File: config.mk
export PLATFORM = asap7
export DESIGN_NAME = add_seq_ctrl
export DESIGN_NICKNAME = d
export VERILOG_FILES = /design/src/rtl/add_seq_ctrl_pkg.sv /design/src/rtl/add_seq_ctrl_fulladder4.sv /design/src/rtl/add_seq_ctrl.sv
export SDC_FILE = /design/constraint.sdc
export NUM_CORES = 1
export LEC_CHECK = 0
export BUFFER_PORTS_ARGS = -buffer_cell BUFx2_ASAP7_75t_R
export CAP_MARGIN = 20
export CORE_ASPECT_RATIO = 2
export CORE_UTILIZATION = 41
export CORNER = TC
export CTS_BUF_LIST = BUFx4_ASAP7_75t_R
export CTS_CLUSTER_DIAMETER = 50
export DETAILED_ROUTE_END_ITERATION = 8
export GPL_ROUTABILITY_DRIVEN = 0
export HOLD_SLACK_MARGIN = 12.0
export MAX_ROUTING_LAYER = M5
export PLACE_DENSITY = 0.65
export SLEW_MARGIN = 20
export SYNTH_ARGS = -nofsm -noshare
export SYNTH_HDL_FRONTEND = slang
export SYNTH_SLANG_ARGS = --single-unit
File: constraint.sdc
# times in ps, capacitances in fF
create_clock -name clk -period 548 [get_ports clk]
set_input_delay 54.8 -clock clk [delete_from_list [all_inputs] [get_ports clk]]
set_output_delay 54.8 -clock clk [all_outputs]
set_load 1 [all_outputs]
File: src/rtl/add_seq_ctrl_pkg.sv
// ----------------------------------------------------------------------------
// add_seq_pkg
//   Shared definitions for the nibble-serial adder controller.
//   NIB_W      : width of one datapath slice (the 4-bit ripple adder)
//   state_t    : controller states IDLE / RUN / DONE
//   idx_width(): width of the nibble index counter, never below 1 bit
// ----------------------------------------------------------------------------
package add_seq_pkg;

   localparam int NIB_W = 4;

   typedef enum logic [1:0] {
      IDLE = 2'd0,
      RUN  = 2'd1,
      DONE = 2'd2
   } state_t;

   // $clog2(1) is 0, which would give a zero-width counter; clamp to 1 bit.
   function automatic int idx_width(input int nibbles);
      return (nibbles > 1) ? $clog2(nibbles) : 1;
   endfunction

endpackage

File: src/rtl/add_seq_ctrl_fulladder4.sv
// ----------------------------------------------------------------------------
// fullAdder4
//   4-bit ripple-carry adder used as the shared nibble datapath of
//   add_seq_ctrl. Purely combinational.
// Ports
//   a    in  4  addend A nibble
//   b    in  4  addend B nibble
//   cin  in  1  carry into bit 0
//   sum  out 4  sum nibble
//   cout out 1  carry out of bit 3
// ----------------------------------------------------------------------------
module fullAdder4 (
   input  logic [3:0] a,
   input  logic [3:0] b,
   input  logic       cin,
   output logic [3:0] sum,
   output logic       cout
);

   logic [4:0] carry;

   assign carry[0] = cin;

   generate
      for (genvar gi = 0; gi < 4; gi++) begin : g_bit
         assign sum[gi]     = a[gi] ^ b[gi] ^ carry[gi];
         assign carry[gi+1] = (a[gi] & b[gi]) | (a[gi] & carry[gi]) | (b[gi] & carry[gi]);
      end
   endgenerate

   assign cout = carry[4];

endmodule

File: src/rtl/add_seq_ctrl.sv
// ----------------------------------------------------------------------------
// add_seq_ctrl
//   Multi-cycle wide adder. On an accepted start the operands and carry-in are
//   latched, then one nibble per clock is pushed through a single fullAdder4,
//   LSB first, with the carry held in a register between nibbles. After
//   NIBBLES RUN cycles the controller enters DONE for one cycle (done pulse);
//   the result stays on sum/cout until the next accepted start.
//
// Parameters
//   NIBBLES  operand width in nibbles (1..8); W = 4*NIBBLES
//
// Ports
//   clk    in   1  clock, rising edge
//   reset  in   1  asynchronous active-high reset, clears all state
//   start  in   1  request, sampled only in IDLE or DONE
//   a      in   W  operand A, latched on accepted start
//   b      in   W  operand B, latched on accepted start
//   cin    in   1  carry into nibble 0, latched on accepted start
//   sub    in   1  subtract select (only with ADD_SEQ_SUB_EN)
//   busy   out  1  high while in RUN
//   done   out  1  one-cycle result-valid pulse
//   sum    out  W  result
//   cout   out  1  carry out of the top nibble
//
// Build option
//   ADD_SEQ_SUB_EN : adds the sub port. A latched sub=1 inverts B and forces
//                    the carry-in to 1, so sum = a - b and cout = no-borrow.
// ----------------------------------------------------------------------------
module add_seq_ctrl
   import add_seq_pkg::*;
#(
   parameter  int NIBBLES = 4,
   localparam int W       = NIB_W * NIBBLES
) (
   input  logic         clk,
   input  logic         reset,
   input  logic         start,
   input  logic [W-1:0] a,
   input  logic [W-1:0] b,
   input  logic         cin,
`ifdef ADD_SEQ_SUB_EN
   input  logic         sub,
`endif
   output logic         busy,
   output logic         done,
   output logic [W-1:0] sum,
   output logic         cout
);

   localparam int               IDX_W    = idx_width(NIBBLES);
   localparam logic [IDX_W-1:0] IDX_LAST = IDX_W'(NIBBLES - 1);

   state_t             state_q, state_d;
   logic [IDX_W-1:0]   idx_q,   idx_d;
   logic [W-1:0]       opa_q,   opa_d;
   logic [W-1:0]       opb_q,   opb_d;
   logic [W-1:0]       sum_q,   sum_d;
   logic               carry_q, carry_d;
   logic               cout_q,  cout_d;

   logic [NIB_W-1:0]   nib_a;
   logic [NIB_W-1:0]   nib_b;
   logic [NIB_W-1:0]   nib_sum;
   logic               nib_cout;

   // ------------------------------------------------------------------
   // Operand nibble selection. A compare-per-nibble mux keeps every part
   // select constant, so no index can ever point past the operand.
   // ------------------------------------------------------------------
   always_comb begin
      nib_a = '0;
      nib_b = '0;
      for (int i = 0; i < NIBBLES; i++) begin
         if (idx_q == IDX_W'(i)) begin
            nib_a = opa_q[i*NIB_W +: NIB_W];
            nib_b = opb_q[i*NIB_W +: NIB_W];
         end
      end
   end

   fullAdder4 u_nib_adder (
      .a    (nib_a),
      .b    (nib_b),
      .cin  (carry_q),
      .sum  (nib_sum),
      .cout (nib_cout)
   );

   // ------------------------------------------------------------------
   // State register
   // ------------------------------------------------------------------
   always_ff @(posedge clk or posedge reset) begin
      if (reset) begin
         state_q <= IDLE;
         idx_q   <= '0;
         opa_q   <= '0;
         opb_q   <= '0;
         sum_q   <= '0;
         carry_q <= 1'b0;
         cout_q  <= 1'b0;
      end else begin
         state_q <= state_d;
         idx_q   <= idx_d;
         opa_q   <= opa_d;
         opb_q   <= opb_d;
         sum_q   <= sum_d;
         carry_q <= carry_d;
         cout_q  <= cout_d;
      end
   end

   // ------------------------------------------------------------------
   // Next-state and datapath control
   // ------------------------------------------------------------------
   always_comb begin
      state_d = state_q;
      idx_d   = idx_q;
      opa_d   = opa_q;
      opb_d   = opb_q;
      sum_d   = sum_q;
      carry_d = carry_q;
      cout_d  = cout_q;

      case (state_q)
         RUN: begin
            // start is deliberately ignored here: no re-latch, no queueing.
            for (int i = 0; i < NIBBLES; i++) begin
               if (idx_q == IDX_W'(i)) begin
                  sum_d[i*NIB_W +: NIB_W] = nib_sum;
               end
            end
            carry_d = nib_cout;
            if (idx_q == IDX_LAST) begin
               cout_d  = nib_cout;
               idx_d   = '0;
               state_d = DONE;
            end else begin
               idx_d   = idx_q + 1'b1;
            end
         end

         default: begin
            // IDLE and DONE both accept a new request; DONE falls back to
            // IDLE otherwise so done is a single-cycle pulse.
            if (start) begin
               opa_d   = a;
`ifdef ADD_SEQ_SUB_EN
               opb_d   = sub ? ~b : b;
               carry_d = sub | cin;
`else
               opb_d   = b;
               carry_d = cin;
`endif
               idx_d   = '0;
               sum_d   = '0;
               cout_d  = 1'b0;
               state_d = RUN;
            end else begin
               state_d = IDLE;
            end
         end
      endcase
   end

   assign busy = (state_q == RUN);
   assign done = (state_q == DONE);
   assign sum  = sum_q;
   assign cout = cout_q;

endmodule

File: asap7_excerpts/config.mk
# Some lines of asap7/config.mk
# The design's config.mk overrides what is set with ?=.
export DONT_USE_CELLS          = *x1p*_ASAP7* *xp*_ASAP7*
export DONT_USE_CELLS          += SDF* ICG*
export IO_PLACER_H             ?= M4
export IO_PLACER_V             ?= M5
export PLACE_DENSITY ?= 0.60
export MIN_ROUTING_LAYER       ?= M2
export MIN_CLK_ROUTING_LAYER   ?= M4
export MAX_ROUTING_LAYER       ?= M7
File: asap7_excerpts/tech.lef
# Some lines of asap7/lef/asap7_tech_1x_201209.lef
LAYER M2
  TYPE ROUTING ;
  DIRECTION HORIZONTAL ;
  WIDTH 0.018 ;
  PITCH 0.045 0.036 ;
END M2
LAYER M3
  TYPE ROUTING ;
  DIRECTION VERTICAL ;
  PITCH 0.036 ;
  WIDTH 0.018 ;
END M3
LAYER M4
  TYPE ROUTING ;
  DIRECTION HORIZONTAL ;
  PITCH 0.048 ;
  WIDTH 0.024 ;
END M4
LAYER M5
  TYPE ROUTING ;
  DIRECTION VERTICAL ;
  PITCH 0.048 ;
  WIDTH 0.024 ;
END M5
LAYER M6
  TYPE ROUTING ;
  DIRECTION HORIZONTAL ;
  PITCH 0.064 ;
  WIDTH 0.032 ;
END M6
LAYER M7
  TYPE ROUTING ;
  DIRECTION VERTICAL ;
  PITCH 0.064 ;
  WIDTH 0.032 ;
  TYPE ROUTING ;
  DIRECTION VERTICAL ;
END M7
# Some lines of asap7/lef/asap7sc7p5t_28_R_1x_220121a.lef
SITE asap7sc7p5t
  CLASS CORE ;
  SIZE 0.054 BY 0.270 ;
END asap7sc7p5t
File: asap7_excerpts/setRC.tcl
# Some lines of asap7/setRC.tcl
# Resistance in kohm and capacitance in fF, per um of wire. Final timing uses extracted values instead.
set_layer_rc -layer M2 -resistance 4.62311E-02 -capacitance 1.84542E-01
set_layer_rc -layer M3 -resistance 3.63251E-02 -capacitance 1.53955E-01
set_layer_rc -layer M4 -resistance 2.03083E-02 -capacitance 1.89434E-01
set_layer_rc -layer M5 -resistance 1.93005E-02 -capacitance 1.71593E-01
set_layer_rc -layer M6 -resistance 1.18619E-02 -capacitance 1.76146E-01
set_layer_rc -layer M7 -resistance 1.25311E-02 -capacitance 1.47030E-01
set_wire_rc -signal -resistance 3.23151E-02 -capacitance 1.73323E-01
set_wire_rc -clock -resistance 5.13971E-02 -capacitance 1.44549E-01
File: asap7_excerpts/cells.lib
/* Excerpt of the cell library that the flow read, with its values unchanged. It holds, for a
   selection of cell families, the type with the most instances after synthesis of run 1. Some cells
   of the worst setup path after synthesis of run 1 are included. Some of that path's arcs have
   their delay table, with only the index points near the path's slews and loads. Where several
   tables fit an arc's edges, the slowest sets its delay; tables that set no delay on this path are
   left out. Further tables are examples, with their first few index points only. Units and nominal
   conditions, the same in each file, are given once. Other cells, attributes and tables are
   omitted. */
/* asap7/lib/NLDM/asap7sc7p5t_INVBUF_RVT_TT_nldm_220122.lib.gz */
library (asap7sc7p5t_INVBUF_RVT_TT_nldm_211120) {
  delay_model : table_lookup;
  capacitive_load_unit (1,ff);
  leakage_power_unit : "1pW";
  time_unit : "1ps";
  voltage_unit : "1V";
  nom_temperature : 25;
  nom_voltage : 0.7;
  operating_conditions (PVT_0P7V_25C) {
    process : 1;
    temperature : 25;
    voltage : 0.7;
  }
  lu_table_template (delay_template_7x7_x1) {
    variable_1 : input_net_transition;
    variable_2 : total_output_net_capacitance;
  }
  cell (BUFx2_ASAP7_75t_R) {
    area : 0.0729;
    pin (Y) {
      direction : output;
      function : "A";
      max_capacitance : 92.16;
      timing () {
        related_pin : "A";
        timing_sense : positive_unate;
        timing_type : combinational;
        cell_fall (delay_template_7x7_x1) {
          index_1 ("10, 20");
          index_2 ("5.76, 11.52");
          values ( \
            "28.4881, 38.1668", \
            "32.0155, 41.7962" \
          );
        }
      }
    }
    pin (A) {
      direction : input;
      capacitance : 0.534279;
      rise_capacitance : 0.534279;
      fall_capacitance : 0.53423;
    }
  }
  cell (INVx1_ASAP7_75t_R) {
    area : 0.04374;
    pin (Y) {
      direction : output;
      function : "!A";
      max_capacitance : 46.08;
      timing () {
        related_pin : "A";
        timing_sense : negative_unate;
        timing_type : combinational;
        cell_rise (delay_template_7x7_x1) {
          index_1 ("10, 20");
          index_2 ("0.72, 1.44, 2.88");
          values ( \
            "8.69936, 11.6159, 17.3129", \
            "11.5932, 15.2686, 21.1646" \
          );
        }
      }
    }
    pin (A) {
      direction : input;
      capacitance : 0.619928;
      rise_capacitance : 0.619928;
      fall_capacitance : 0.619647;
    }
  }
}
/* asap7/lib/NLDM/asap7sc7p5t_OA_RVT_TT_nldm_211120.lib.gz */
library (asap7sc7p5t_OA_RVT_TT_nldm_211120) {
  lu_table_template (delay_template_7x7_x1) {
    variable_1 : input_net_transition;
    variable_2 : total_output_net_capacitance;
  }
  power_lut_template (power_template_7x7_x1) {
    variable_1 : input_transition_time;
    variable_2 : total_output_net_capacitance;
  }
  cell (OA21x2_ASAP7_75t_R) {
    area : 0.10206;
    leakage_power () {
      value : 177.822;
    }
    pin (Y) {
      direction : output;
      function : "(A1 * B) + (A2 * B)";
      max_capacitance : 92.16;
      timing () {
        related_pin : "B";
        timing_sense : positive_unate;
        timing_type : combinational;
        when : "(A1 * !A2)";
        cell_rise (delay_template_7x7_x1) {
          index_1 ("5, 10");
          index_2 ("1.44, 2.88");
          values ( \
            "21.7928, 25.4705", \
            "22.9436, 26.6196" \
          );
        }
      }
      internal_power () {
        related_pin : "B";
        when : "(!A1 * A2)";
        rise_power (power_template_7x7_x1) {
          index_1 ("5, 10");
          index_2 ("1.44, 2.88, 5.76");
          values ( \
            "0.171632, 0.179926, 0.188341", \
            "0.167973, 0.176017, 0.184647" \
          );
        }
      }
    }
    pin (A1) {
      direction : input;
      capacitance : 0.554684;
      rise_capacitance : 0.547145;
      fall_capacitance : 0.554684;
    }
    pin (A2) {
      direction : input;
      capacitance : 0.584891;
      rise_capacitance : 0.583924;
      fall_capacitance : 0.584891;
    }
    pin (B) {
      direction : input;
      capacitance : 0.572654;
      rise_capacitance : 0.572654;
      fall_capacitance : 0.565111;
    }
  }
}
/* asap7/lib/NLDM/asap7sc7p5t_SEQ_RVT_TT_nldm_220123.lib */
library (asap7sc7p5t_SEQ_RVT_TT_nldm_220123) {
  power_lut_template (passive_power_template_7x1) {
    variable_1 : input_transition_time;
  }
  cell (DFFASRHQNx1_ASAP7_75t_R) {
    area : 0.37908;
    leakage_power () {
      value : 288.555;
    }
    pin (QN) {
      direction : output;
      function : "IQN";
      max_capacitance : 46.08;
    }
    pin (CLK) {
      direction : input;
      capacitance : 0.462899;
      rise_capacitance : 0.462899;
      fall_capacitance : 0.461096;
      internal_power () {
        when : "(!D * !RESETN * !SETN * !QN)";
        rise_power (passive_power_template_7x1) {
          index_1 ("5, 10, 20");
          values ( \
            "0.267014, 0.264108, 0.259228" \
          );
        }
      }
    }
    pin (D) {
      direction : input;
      capacitance : 0.561679;
      rise_capacitance : 0.561679;
      fall_capacitance : 0.558755;
    }
    pin (RESETN) {
      direction : input;
      capacitance : 0.73979;
      rise_capacitance : 0.73979;
      fall_capacitance : 0.737324;
    }
    pin (SETN) {
      direction : input;
      capacitance : 1.07945;
      rise_capacitance : 1.07724;
      fall_capacitance : 1.07945;
    }
    ff (IQN,IQNN) {
      clear : "!SETN";
      clocked_on : "CLK";
      next_state : "!D";
      preset : "!RESETN";
    }
  }
}
/* asap7/lib/NLDM/asap7sc7p5t_SIMPLE_RVT_TT_nldm_211120.lib.gz */
library (asap7sc7p5t_SIMPLE_RVT_TT_nldm_211120) {
  lu_table_template (delay_template_7x7_x1) {
    variable_1 : input_net_transition;
    variable_2 : total_output_net_capacitance;
  }
  cell (FAx1_ASAP7_75t_R) {
    area : 0.20412;
    pin (CON) {
      direction : output;
      function : "(!A * !B) + (!A * !CI) + (!B * !CI)";
      max_capacitance : 46.08;
      timing () {
        related_pin : "CI";
        timing_sense : negative_unate;
        timing_type : combinational;
        when : "(!A * B)";
        cell_rise (delay_template_7x7_x1) {
          index_1 ("5, 10, 20, 40");
          index_2 ("0.72, 1.44, 2.88, 5.76, 11.52");
          values ( \
            "18.5292, 24.3588, 35.7799, 58.4032, 103.493", \
            "20.0723, 25.8776, 37.3081, 60.1437, 105.255", \
            "23.0903, 28.9828, 40.3977, 63.193, 108.287", \
            "29.4827, 35.5839, 47.0042, 69.6555, 114.823" \
          );
        }
      }
    }
    pin (SN) {
      direction : output;
      function : "(A * B * !CI) + (A * !B * CI) + (!A * B * CI) + (!A * !B * !CI)";
      max_capacitance : 46.08;
    }
    pin (A) {
      direction : input;
      capacitance : 1.82696;
      rise_capacitance : 1.82329;
      fall_capacitance : 1.82696;
    }
    pin (B) {
      direction : input;
      capacitance : 1.99671;
      rise_capacitance : 1.99586;
      fall_capacitance : 1.99671;
    }
    pin (CI) {
      direction : input;
      capacitance : 1.49446;
      rise_capacitance : 1.4923;
      fall_capacitance : 1.49446;
    }
  }
  cell (NAND2x1_ASAP7_75t_R) {
    area : 0.08748;
    leakage_power () {
      value : 91.2355;
    }
    pin (Y) {
      direction : output;
      function : "(!A) + (!B)";
      max_capacitance : 46.08;
    }
    pin (A) {
      direction : input;
      capacitance : 0.990183;
      rise_capacitance : 0.990183;
      fall_capacitance : 0.953971;
    }
    pin (B) {
      direction : input;
      capacitance : 0.990331;
      rise_capacitance : 0.988843;
      fall_capacitance : 0.990331;
    }
  }
  cell (NOR2x1_ASAP7_75t_R) {
    area : 0.08748;
    pin (Y) {
      direction : output;
      function : "(!A * !B)";
      max_capacitance : 46.08;
      timing () {
        related_pin : "B";
        timing_sense : negative_unate;
        timing_type : combinational;
        cell_fall (delay_template_7x7_x1) {
          index_1 ("40, 80, 160");
          index_2 ("0.72, 1.44, 2.88");
          values ( \
            "15.2783, 19.5744, 26.2043", \
            "20.1884, 25.9605, 35.1044", \
            "26.9752, 34.8514, 47.2917" \
          );
        }
      }
    }
    pin (A) {
      direction : input;
      capacitance : 1.00136;
      rise_capacitance : 0.963743;
      fall_capacitance : 1.00136;
    }
    pin (B) {
      direction : input;
      capacitance : 1.01718;
      rise_capacitance : 1.01718;
      fall_capacitance : 1.01471;
    }
  }
  cell (XNOR2x1_ASAP7_75t_R) {
    area : 0.17496;
    pin (Y) {
      direction : output;
      function : "(A * B) + (!A * !B)";
      max_capacitance : 46.08;
      timing () {
        related_pin : "B";
        timing_sense : positive_unate;
        timing_type : combinational;
        when : "A";
        cell_fall (delay_template_7x7_x1) {
          index_1 ("5, 10, 20");
          index_2 ("1.44, 2.88, 5.76");
          values ( \
            "19.8004, 24.2503, 32.6754", \
            "21.5968, 26.0556, 34.4887", \
            "25.1206, 29.5674, 38.0097" \
          );
        }
      }
    }
    pin (A) {
      direction : input;
      capacitance : 1.51956;
      rise_capacitance : 1.48636;
      fall_capacitance : 1.51956;
    }
    pin (B) {
      direction : input;
      capacitance : 1.51635;
      rise_capacitance : 1.50544;
      fall_capacitance : 1.51635;
    }
  }
}
# Use of the excerpt's cells after synthesis of run 1
# synth_cell_usage
lib_cell,n,area_um2
DFFASRHQNx1,54,20.470
NAND2x1,37,3.237
OA21x2,36,3.674
INVx1,33,1.443
BUFx2,11,0.802
FAx1,3,0.612
NOR2x1,3,0.262
XNOR2x1,1,0.175
other types (15),100,9.987
all cells,278,40.664

# Cell delays on the worst setup path before layout of run 1
# OpenSTA, ideal clock, no wires.
# synth_launch
path_kind,flip-flop to flip-flop
launch_clk_at_ps,0.0
# synth_path_arcs
lib_cell,arc,edges,in_slew_ps,fanout,output_load_fF,arc_delay_ps,t_out_ps
DFFASRHQNx1,CLK->QN,rise->fall,0.0,5,4.27,72.0,72.0
BUFx6f,A->Y,fall->fall,47.0,10,6.63,31.7,103.7
BUFx2,A->Y,fall->fall,13.6,10,6.18,30.4,134.1
OA211x2,A1->Y,fall->fall,25.0,1,0.62,34.2,168.4
INVx1,A->Y,fall->rise,12.8,1,0.57,8.9,177.2
OA21x2,B->Y,rise->rise,9.4,1,2.00,24.2,201.5
FAx1,B->CON,rise->fall,14.8,1,1.49,23.4,224.9
FAx1,CI->CON,fall->rise,34.9,1,0.62,27.0,251.9
INVx1,A->Y,rise->fall,38.1,1,1.49,17.6,269.5
FAx1,CI->CON,fall->rise,19.3,4,3.11,42.0,311.5
NOR2x1,B->Y,rise->fall,72.7,1,0.40,16.8,328.3
OA211x2,C->Y,fall->fall,17.9,1,0.57,38.9,367.2
AO21x1,B->Y,fall->fall,12.6,2,1.54,26.1,393.4
AO21x1,B->Y,fall->fall,15.2,1,1.52,26.7,420.1
XNOR2x1,B->Y,fall->fall,15.0,2,2.05,25.2,445.3
OAI21x1,A2->Y,fall->rise,19.8,1,0.56,13.4,458.8
# synth_path_end
arrival_time_ps,458.8
required_time_ps,520.9
slack_ps,62.1

==> out/results.ini, run 1 <==
[floorplan]
dieHeight_um = 16.1
core-area_um2 = 95.9
start_util_pct = 42.4
row_count = 51
pin_count = 55
dieWidth_um = 9.04
fp.dieArea_um2 = 145

[route]
vias = 2700
wl_per_cell_um = 1.55
drt-initial-drc-count = 53
vias_per_cell = 5.43
wirelength_um = 771
drc = 0
ant_nets = 0
drt-pass1-iter-count = 2

[clock_network]
cts.sinks = 54
clk_latency_ps = 58
cts_max_path_buffers = 2
root_buffer = BUFx4
cts-htree-levels = 2
cts_resized = 0
cts_buffers = 5
cts_tree = built
clk_pin_slew_ps = 27

[power]
p_comb_share_pct = 62.1
power.density_nw_per_um2 = 14500
ir_drop_mv = 3.04
swShare_pct = 41.3
power_frac_seq_pct = 31.1
p_int_w = 0.000438
power.switching_w = 0.000308
p_clk_share_pct = 6.7
p_leak_nw = 33.4

[cells_and_area]
antenna_cells = 0
drive_above_1_share_pct = 36.5
layout.nets = 435
layout_commonest_cell = BUFx2
final_util_pct = 53.8
most-common-layout-cells = BUFx2 (63), DFFASRHQNx1 (54), TIEHIx1 (54), NAND2x1 (37), OA21x2 (36)
final_cells = 497
area_delta_synth_final_pct = 26.9

[global_route]
m3_usage_pct = 15.3
grt_max_degree = 58
grt_pass1_wl_um = 1240
grt_use_m4_pct = 1.78
grt.busiest_layer = M3
grt_pass1_vias = 2605
use_m2_pct = 13.0
overflow = 0
track_usage_pct = 8.97

[logic_synthesis]
netlist_top_cells_area = DFFASRHQNx1 (50%), OA21x2 (9.0%), NAND2x1 (8.0%)
mappedNetlistArea_um2 = 40.7
yosys.area.top_type_share_pct = 50.3
synth.distinct_cells = 23
yosysTopAreaCell = DFFASRHQNx1
ys_ff_latch = 54
yosysWarnings = 1
yosysSeqAreaShare_pct = 50.3
synth_area_per_cell_um2 = 0.146
postSynthCellCount = 278

[timing]
slew-limit-headroom_pct = 44.3
slew_viol_final = 0
finalCritPeriodShare_pct = 87.2
fmax_mhz = 2090
tightest_slew_ps = 178
rsz0062_at_grt = no
setup_viol = 0
fin_crit_ps = 478
fin_skew_ps = 3.48
tns_ps = 0
hold_viol_final = 0

[job]
drv_cap = 0

[critical_path]
start_kind = flip-flop
crit_fanout = 11
arrival_ps = 518
crit_path_end_kind = flip-flop
cp_cell_sequence = INVx1 -> OA211x2 -> AO21x1 -> FAx1 -> INVx1 -> FAx1 -> NOR2x1 -> OA211x2 -> AO21x1 -> AO21x1 -> XNOR2x1 -> OAI21x1
cp.required_ps = 588
critPathKind = flip-flop to flip-flop
reg2regPathDepth = 12
critPathMostFrequentCell = AO21x1
crit_slowest_cell = DFFASRHQNx1
max_stage_delay_ps = 91

[run_status]
outcome = complete, no violations

[placed_design]
port_buffers = 54
dp.cells = 478
place_hpwl_um = 601

[min_path]
hold_depth = 2
hp-class = input pin to flip-flop

layout make-up:
cell class,count,area [um^2]
Clock buffer,5,0.510
Clock inverter,1,0.0583
Fill cell,568,44.3
Inverter,35,1.57
Multi-Input combinational cell,173,17.3
Sequential cell,54,20.5
Tap cell,102,2.97
Tie cell,54,2.36
Timing Repair Buffer,73,6.34
critical path: cells and delay by family (launching register included):
family / cells / cell delay [ps]
XOR/XNOR: 1 / 26
buffers and inverters: 2 / 63
flip-flops: 1 / 91
AO/OA/AOI/OAI: 6 / 191
AND/OR/NAND/NOR: 1 / 18
adder cells (fa/ha/maj): 2 / 69
repair_timing:
action | in CTS | in global routing
endpoints found under the hold margin | 0 | 14
setup buffers | 0 | 0
hold buffers | 0 | 9
sequential cells by signal, indices dropped and copies added (netlist names):
signal	cells
idx_q	2
opa_q	16
state_q	2
sum	16
carry_q	1
opb_q	16
cout	1
stage by stage:
step	power [W]	setup slack (ps)	instance area, um^2	hold slack, ps
6_report	0.000746	70.2	51.6	15.1
5_1_grt	0.000777	52.5	51.6	12.0
4_1_cts	0.000742	68.1	49.8	13.7
3_5_place_dp	0.000693	67.7	49.2	57.6
3_3_place_gp	0.000689	77.3	49.2	57.3
2_1_floorplan	0.000620	62.1	43.0	55.1
logic make-up (layout without fill, tap and decap cells):
logic type,count (synthesis),after routing,synth area share (%)
and+or+nand+nor,75,75,16.4
other,1,54,0.108
AOI/OAI and AO/OA,90,90,22.7
buffers and inverters,50,114,6.96
DFF,54,54,50.3
xor gates and xnor gates,4,4,1.61
adders and majority gates,4,4,1.83
power by group through the flow:
stage	clock, W	combinational, W	sequential [W]
6_report	0.0000503	0.000464	0.000232
5_1_grt	0.0000543	0.000487	0.000236
4_1_cts	0.0000519	0.000457	0.000233
3_5_place_dp	0	0.000456	0.000237
3_3_place_gp	0	0.000452	0.000237
2_1_floorplan	0	0.000391	0.000229
final timing paths:
check                                     startpoint                     to  slack, ps
worst min-delay path                           a[14]  opa_q[14]$_DFFE_PP0P_         15
min in group asynchronous                      reset     sum[6]$_DFFE_PP0P_         16
worst min register to register      cout$_DFFE_PP0P_       cout$_DFFE_PP0P_         56
worst max-delay path            idx_q[1]$_DFFE_PP0P_     sum[3]$_DFFE_PP0P_         70
max in group asynchronous                      reset  opa_q[10]$_DFFE_PP0P_        469
worst max register to register  idx_q[1]$_DFFE_PP0P_     sum[3]$_DFFE_PP0P_         70
layer usage:
layer | wire length, um | up-vias
M7 | 0 | -
M6 | 0 | 0
M5 | 38 | 0
M4 | 39 | 31
M3 | 440 | 88
M2 | 252 | 1505
M1 | - | 1076
cells in the mapped netlist:
cell type	instances
AND2x2	8
AND3x1	7
AO21x1	27
BUFx2	11
BUFx3	2
BUFx6f	2
DFFASRHQNx1	54
FAx1	3
INVx1	33
INVx2	2
MAJx2	1
NAND2x1	37
NAND2x2	2
NOR2x1	3
OA211x2	8
OA21x2	36
OAI21x1	17
OAI22x1	2
OR2x2	4
OR3x1	14
TIEHIx1	1
XNOR2x1	1
XNOR2x2	3
Note: power is estimated with default switching activity, not from simulation.
==> run 2, diff against run 1 <==
--- a/config.mk
+++ b/config.mk
@@ -8,7 +8,8 @@
 export BUFFER_PORTS_ARGS = -buffer_cell BUFx2_ASAP7_75t_R
 export CAP_MARGIN = 20
 export CORE_ASPECT_RATIO = 2
-export CORE_UTILIZATION = 41
+export CORE_MARGIN = 2
+export CORE_UTILIZATION = 40
 export CORNER = TC
 export CTS_BUF_LIST = BUFx4_ASAP7_75t_R
 export CTS_CLUSTER_DIAMETER = 50
@@ -16,7 +17,7 @@
 export GPL_ROUTABILITY_DRIVEN = 0
 export HOLD_SLACK_MARGIN = 12.0
 export MAX_ROUTING_LAYER = M5
-export PLACE_DENSITY = 0.65
+export PLACE_DENSITY = 0.64
 export SLEW_MARGIN = 20
 export SYNTH_ARGS = -nofsm -noshare
 export SYNTH_HDL_FRONTEND = slang
==> out/results.ini, run 2 (synthesis results as in run 1) <==
[floorplan]
core-area_um2 = 99.3
start_util_pct = 40.9
dieWidth_um = 11.1
fp.dieArea_um2 = 203
pin_count = 55
row_count = 52
dieHeight_um = 18.3

[global_route]
grt_pass1_wl_um = 1320
grt_max_degree = 57
track_usage_pct = 6.53
grt_pass1_vias = 2640
overflow = 0

[power]
ir_drop_mv = 4.39
p_total_w = 0.000745
power.density_nw_per_um2 = 14100
p_leak_nw = 33.7

[clock_network]
cts_tree = built
cts-htree-levels = 2
cts.sinks = 54
cts_setup_buffers = 0
clk_pin_slew_ps = 32
root_buffer = BUFx4
clk_latency_ps = 61
cts_buffers = 5
cts_max_path_buffers = 2

[route]
drt-initial-drc-count = 47
vias = 2771
wirelength_um = 819
drt-pass1-iter-count = 2
drc = 0
wl_m2_um = 284
m4WireLength_um = 44
dr_wl_m3_um = 442
vias_per_cell = 5.31
ant_nets = 0
wl_per_cell_um = 1.57

[placed_design]
place_hpwl_um = 652
port_buffers = 54

[min_path]
hp-class = input pin to async pin

[critical_path]
arrival_ps = 541
critPathKind = flip-flop to flip-flop
crit_fanout = 13
cp.required_ps = 590
crit_path_end_kind = flip-flop
crit_start = idx_q[1]$_DFFE_PP0P_
timing.rr.start = idx_q[1]$_DFFE_PP0P_
start_kind = flip-flop

[timing]
slew-limit-headroom_pct = 42.5
fin_crit_ps = 499
fin_skew_ps = 4.60
tightest_slew_ps = 184
setup_viol = 0
rsz0062_at_grt = no
hold_viol_final = 0
tns_ps = 0
fmax_mhz = 2010
slew_viol_final = 0
finalCritPeriodShare_pct = 91.0

[run_status]
outcome = complete, no violations

[cells_and_area]
layout.nets = 456
antenna_cells = 0
area_delta_synth_final_pct = 30.0
most-common-layout-cells = BUFx2 (87), DFFASRHQNx1 (54), TIEHIx1 (54), NAND2x1 (37), OA21x2 (36)
fillCellCount = 568
drive_above_1_share_pct = 40.0
layout_commonest_cell = BUFx2

[job]
drv_cap = 0

==> run 2: changes by cell type in the layout (fill, tap and decap cells not counted), sizes merged <==
cell / delta
INV: +2
BUF: +21
==> run 2: critical path, stage by stage, from the launching register on <==
cell	delay, ps
DFFASRHQNx1	102
INVx1	50
OA211x2	54
AO21x1	29
FAx1	25
INVx1	18
FAx1	44
NOR2x1	19
OA211x2	42
AO21x1	27
AO21x1	27
XNOR2x1	26
OAI21x1	15
==> run 2: worst paths after layout <==
| path | slack, ps | to | cells past startpoint |
|---|---|---|---|
| max in group asynchronous | 465 | opa_q[13]$_DFFE_PP0P_ | 4 |
| worst max-delay path | 49 | sum[3]$_DFFE_PP0P_ | 12 |
| worst min-delay path | 16 | opb_q[2]$_DFFE_PP0P_ | 3 |
| min in group clk | 28 | opa_q[4]$_DFFE_PP0P_ | 3 |
| worst min register to register | 56 | cout$_DFFE_PP0P_ | 1 |
| worst max register to register | 49 | sum[3]$_DFFE_PP0P_ | 12 |
==> run 2: repair_timing <==
action,4_1_cts,5_1_grt
resized for setup,0,0
endpoints found under the hold margin,23,17
hold buffers,23,10
==> run 2: cell type report <==
type | instances | area (um^2) | area share (%)
sequential | 54 | 20.5 | 38.7
multi-input combinational | 173 | 17.3 | 32.8
timing repair buffer | 94 | 7.36 | 13.9
tap | 104 | 3.03 | 5.73
tie | 54 | 2.36 | 4.47
inverter | 35 | 1.57 | 2.98
clock buffer | 5 | 0.510 | 0.965
clock inverter | 3 | 0.248 | 0.469
==> run 2: routing by layer <==
layer,share of wire (%),global-route usage (%),vias up
M7,0,-,-
M3,54,10.7,109
M6,0,-,0
M2,35,9.63,1514
M4,5.4,1.21,28
M5,5.7,2.74,0
M1,-,-,1120
==> run 2: stage by stage <==
step | cell area (um^2) | worst slack [ps] | cells | hold WS [ps] | utilization, %
global route | 52.9 | 25.9 | 522 | 13.7 | 53.2
CTS | 51.6 | 49.7 | 510 | 12.0 | 51.9
detailed placement | 49.1 | 49.7 | 479 | 57.8 | 49.5
finish | 52.9 | 49.4 | 522 | 15.8 | 53.2
floorplan | 43.0 | 62.1 | 331 | 55.1 | -
global placement | 49.1 | 59.1 | 479 | 58.0 | 49.5
==> run 2: report_power, final <==
| group | total [W] | internal [W] | switching (W) |
|---|---|---|---|
| clock network | 0.0000577 | 0.0000192 | 0.0000384 |
| registers | 0.000232 | 0.000195 | 0.0000377 |
| logic | 0.000455 | 0.000220 | 0.000236 |
==> run 3, diff against run 2 <==
--- a/config.mk
+++ b/config.mk
@@ -21,4 +21,6 @@
 export SLEW_MARGIN = 20
 export SYNTH_ARGS = -nofsm -noshare
 export SYNTH_HDL_FRONTEND = slang
+export SYNTH_HIERARCHICAL = 1
+export SYNTH_MINIMUM_KEEP_SIZE = 0
 export SYNTH_SLANG_ARGS = --single-unit
==> out/results.ini, run 3 <==
[run_status]
outcome = complete, no violations

[critical_path]
timing.rr.start = idx_q[0]$_DFFE_PP0P_
reg2regPathDepth = 9
crit_slowest_cell = FAx1
critPathMostFrequentCell = FAx1
crit_path_end_kind = flip-flop
r2r_setup_slack_ps = 122
worst-path-buf-inv = 1
crit_fanout = 28
start_kind = flip-flop
crit_start = idx_q[0]$_DFFE_PP0P_
cp_num_cells = 9
cp_top_family = adder cells
reg2reg_to = sum[15]$_DFFE_PP0P_
cp-endpoint = sum[15]$_DFFE_PP0P_
critPathKind = flip-flop to flip-flop
cp.required_ps = 590
max_stage_delay_ps = 78
arrival_ps = 468
cp_cell_sequence = BUFx3 -> NAND2x1 -> OA211x2 -> AO21x2 -> FAx1 -> FAx1 -> FAx1 -> FAx1 -> AO32x1

[logic_synthesis]
ys_ff_latch = 54
yosys.cell_count.top_type = DFFASRHQNx1
mappedNetlistArea_um2 = 40.2
synth.distinct_cells = 26
synth_simple_gate_area_share_pct = 13.7
synth_fa_ha_area_share_pct = 2.03
synth_comb_area_leader = compound AO/OA/AOI/OAI gates
synth_area_per_cell_um2 = 0.157
synthFlopType = DFFASRHQNx1
synth_compound_area_share_pct = 22.0
yosys.area.top_type_share_pct = 50.9
ys_top_cells_by_count = DFFASRHQNx1 (54), NAND2x1 (42), OA21x2 (33)
yosysSeqAreaShare_pct = 50.9
synthArstFlopShare_pct = 100
yosysTopAreaCell = DFFASRHQNx1
postSynthCellCount = 257
synth_xor_area_share_pct = 0
yosysWarnings = 33
netlist_top_cells_area = DFFASRHQNx1 (51%), NAND2x1 (9.1%), OA21x2 (8.4%)

[floorplan]
dieHeight_um = 18.2
dieWidth_um = 11.1
pin_count = 55
start_util_pct = 41.6
fp.dieArea_um2 = 202
row_count = 51
core-area_um2 = 96.7

[cells_and_area]
drive_above_1_share_pct = 42.5
layout.nets = 430
antenna_cells = 0
layout_commonest_cell = BUFx2
most-common-layout-cells = BUFx2 (85), DFFASRHQNx1 (54), TIEHIx1 (54), NAND2x1 (42), OA21x2 (33)
design_area_um2 = 50.1
fillCellCount = 546
area_delta_synth_final_pct = 24.6

[clock_network]
clk_pin_slew_ps = 28
cts_resized = 0
cts.sinks = 54
cts_buffers = 5
cts_tree = built
root_buffer = BUFx4
cts-htree-levels = 2
cts_setup_buffers = 0
clk_latency_ps = 59
cts_max_path_buffers = 2

[power]
ir_drop_mv = 3.48
p_leak_nw = 30.8
p_total_w = 0.000661
power.density_nw_per_um2 = 13200

[global_route]
track_usage_pct = 6.26
grt_max_degree = 65
grt.busiest_layer = M3
overflow = 0
grt_use_m4_pct = 2.01
use_m2_pct = 8.41
m3_usage_pct = 10.3
grt_pass1_wl_um = 1230
grt_pass1_vias = 2540

[route]
drt-initial-drc-count = 51
drt-pass1-iter-count = 4
wl_m2_um = 257
dr_wl_m3_um = 414
m4WireLength_um = 50
vias = 2649
drc = 0
wl_per_cell_um = 1.57
ant_nets = 0
vias_per_cell = 5.37
wirelength_um = 774

[placed_design]
place_hpwl_um = 607
post-place-ws_ps = 120
port_buffers = 54
placed_area_um2 = 47.1

[timing]
fin_skew_ps = 3.73
finalCritPeriodShare_pct = 77.7
slew-limit-headroom_pct = 24.1
fin_ws_ps = 122
fmax_mhz = 2350
tightest_slew_ps = 243
slew_viol_final = 0
setup_viol = 0
rsz0062_at_grt = no
tns_ps = 0
hold_viol_final = 0
whs_ps = 16.3
fin_crit_ps = 426

[min_path]
hp-class = input pin to flip-flop

[job]
drv_cap = 0

==> run 3: how the worst min path moves through the flow <==
stage	start	end	slack, ps	depth (start not counted)
after floorplan	a[0]	opa_q[0]$_DFFE_PP0P_	65	1
after global placement	sum[10]$_DFFE_PP0P_	sum[10]$_DFFE_PP0P_	68	2
after detailed placement	sum[7]$_DFFE_PP0P_	sum[7]$_DFFE_PP0P_	68	2
after CTS	b[8]	opb_q[8]$_DFFE_PP0P_	13	2
after global routing	a[14]	opa_q[14]$_DFFE_PP0P_	12	2
final	a[14]	opa_q[14]$_DFFE_PP0P_	16	2
==> run 3: logic make-up (layout without fill, tap and decap cells) <==
group | after synthesis | count (layout)
other cells | 1 | 54
simple gates | 61 | 61
fa+ha+maj | 4 | 4
flops | 54 | 54
compound gates | 83 | 83
buf+inv | 54 | 135
==> run 3: final cells by class <==
| class | count | area, um^2 | share of cell area (%) |
|---|---|---|---|
| inverters | 39 | 1.95 | 3.90 |
| well taps | 102 | 2.97 | 5.93 |
| multi-input cells | 148 | 15.2 | 30.3 |
| tie cells | 54 | 2.36 | 4.71 |
| clock buffers | 6 | 0.612 | 1.22 |
| clock inverters | 2 | 0.117 | 0.233 |
| repair buffers | 88 | 6.46 | 12.9 |
| flip-flops and latches | 54 | 20.5 | 40.8 |
==> run 3: per-stage QoR <==
stage,util (%),cells
3_3_place_gp,48.8,454
5_1_grt,51.9,493
3_5_place_dp,48.8,454
6_report,51.9,493
4_1_cts,49.5,462
2_1_floorplan,-,310
==> run 3: report_power, final <==
group	leakage (nW)	internal, W	switching, W	total (W)
sequential	9.64	0.000187	0.0000347	0.000222
combinational	20.3	0.000181	0.000202	0.000383
clock	0.819	0.0000208	0.0000351	0.0000559
==> run 3: metal layers <==
layer  part of all wire [%]  vias to the layer above
M1                        -                     1049
M2                       33                     1457
M3                       53                      109
M4                      6.5                       34
M5                      6.6                        0
M6                        0                        0
M7                        0                        -
==> run 3: timing repair <==
item                       4_1_cts  5_1_grt
hold endpoints to repair         0       31
setup endpoints to repair        0        0
hold buffers                     0       31
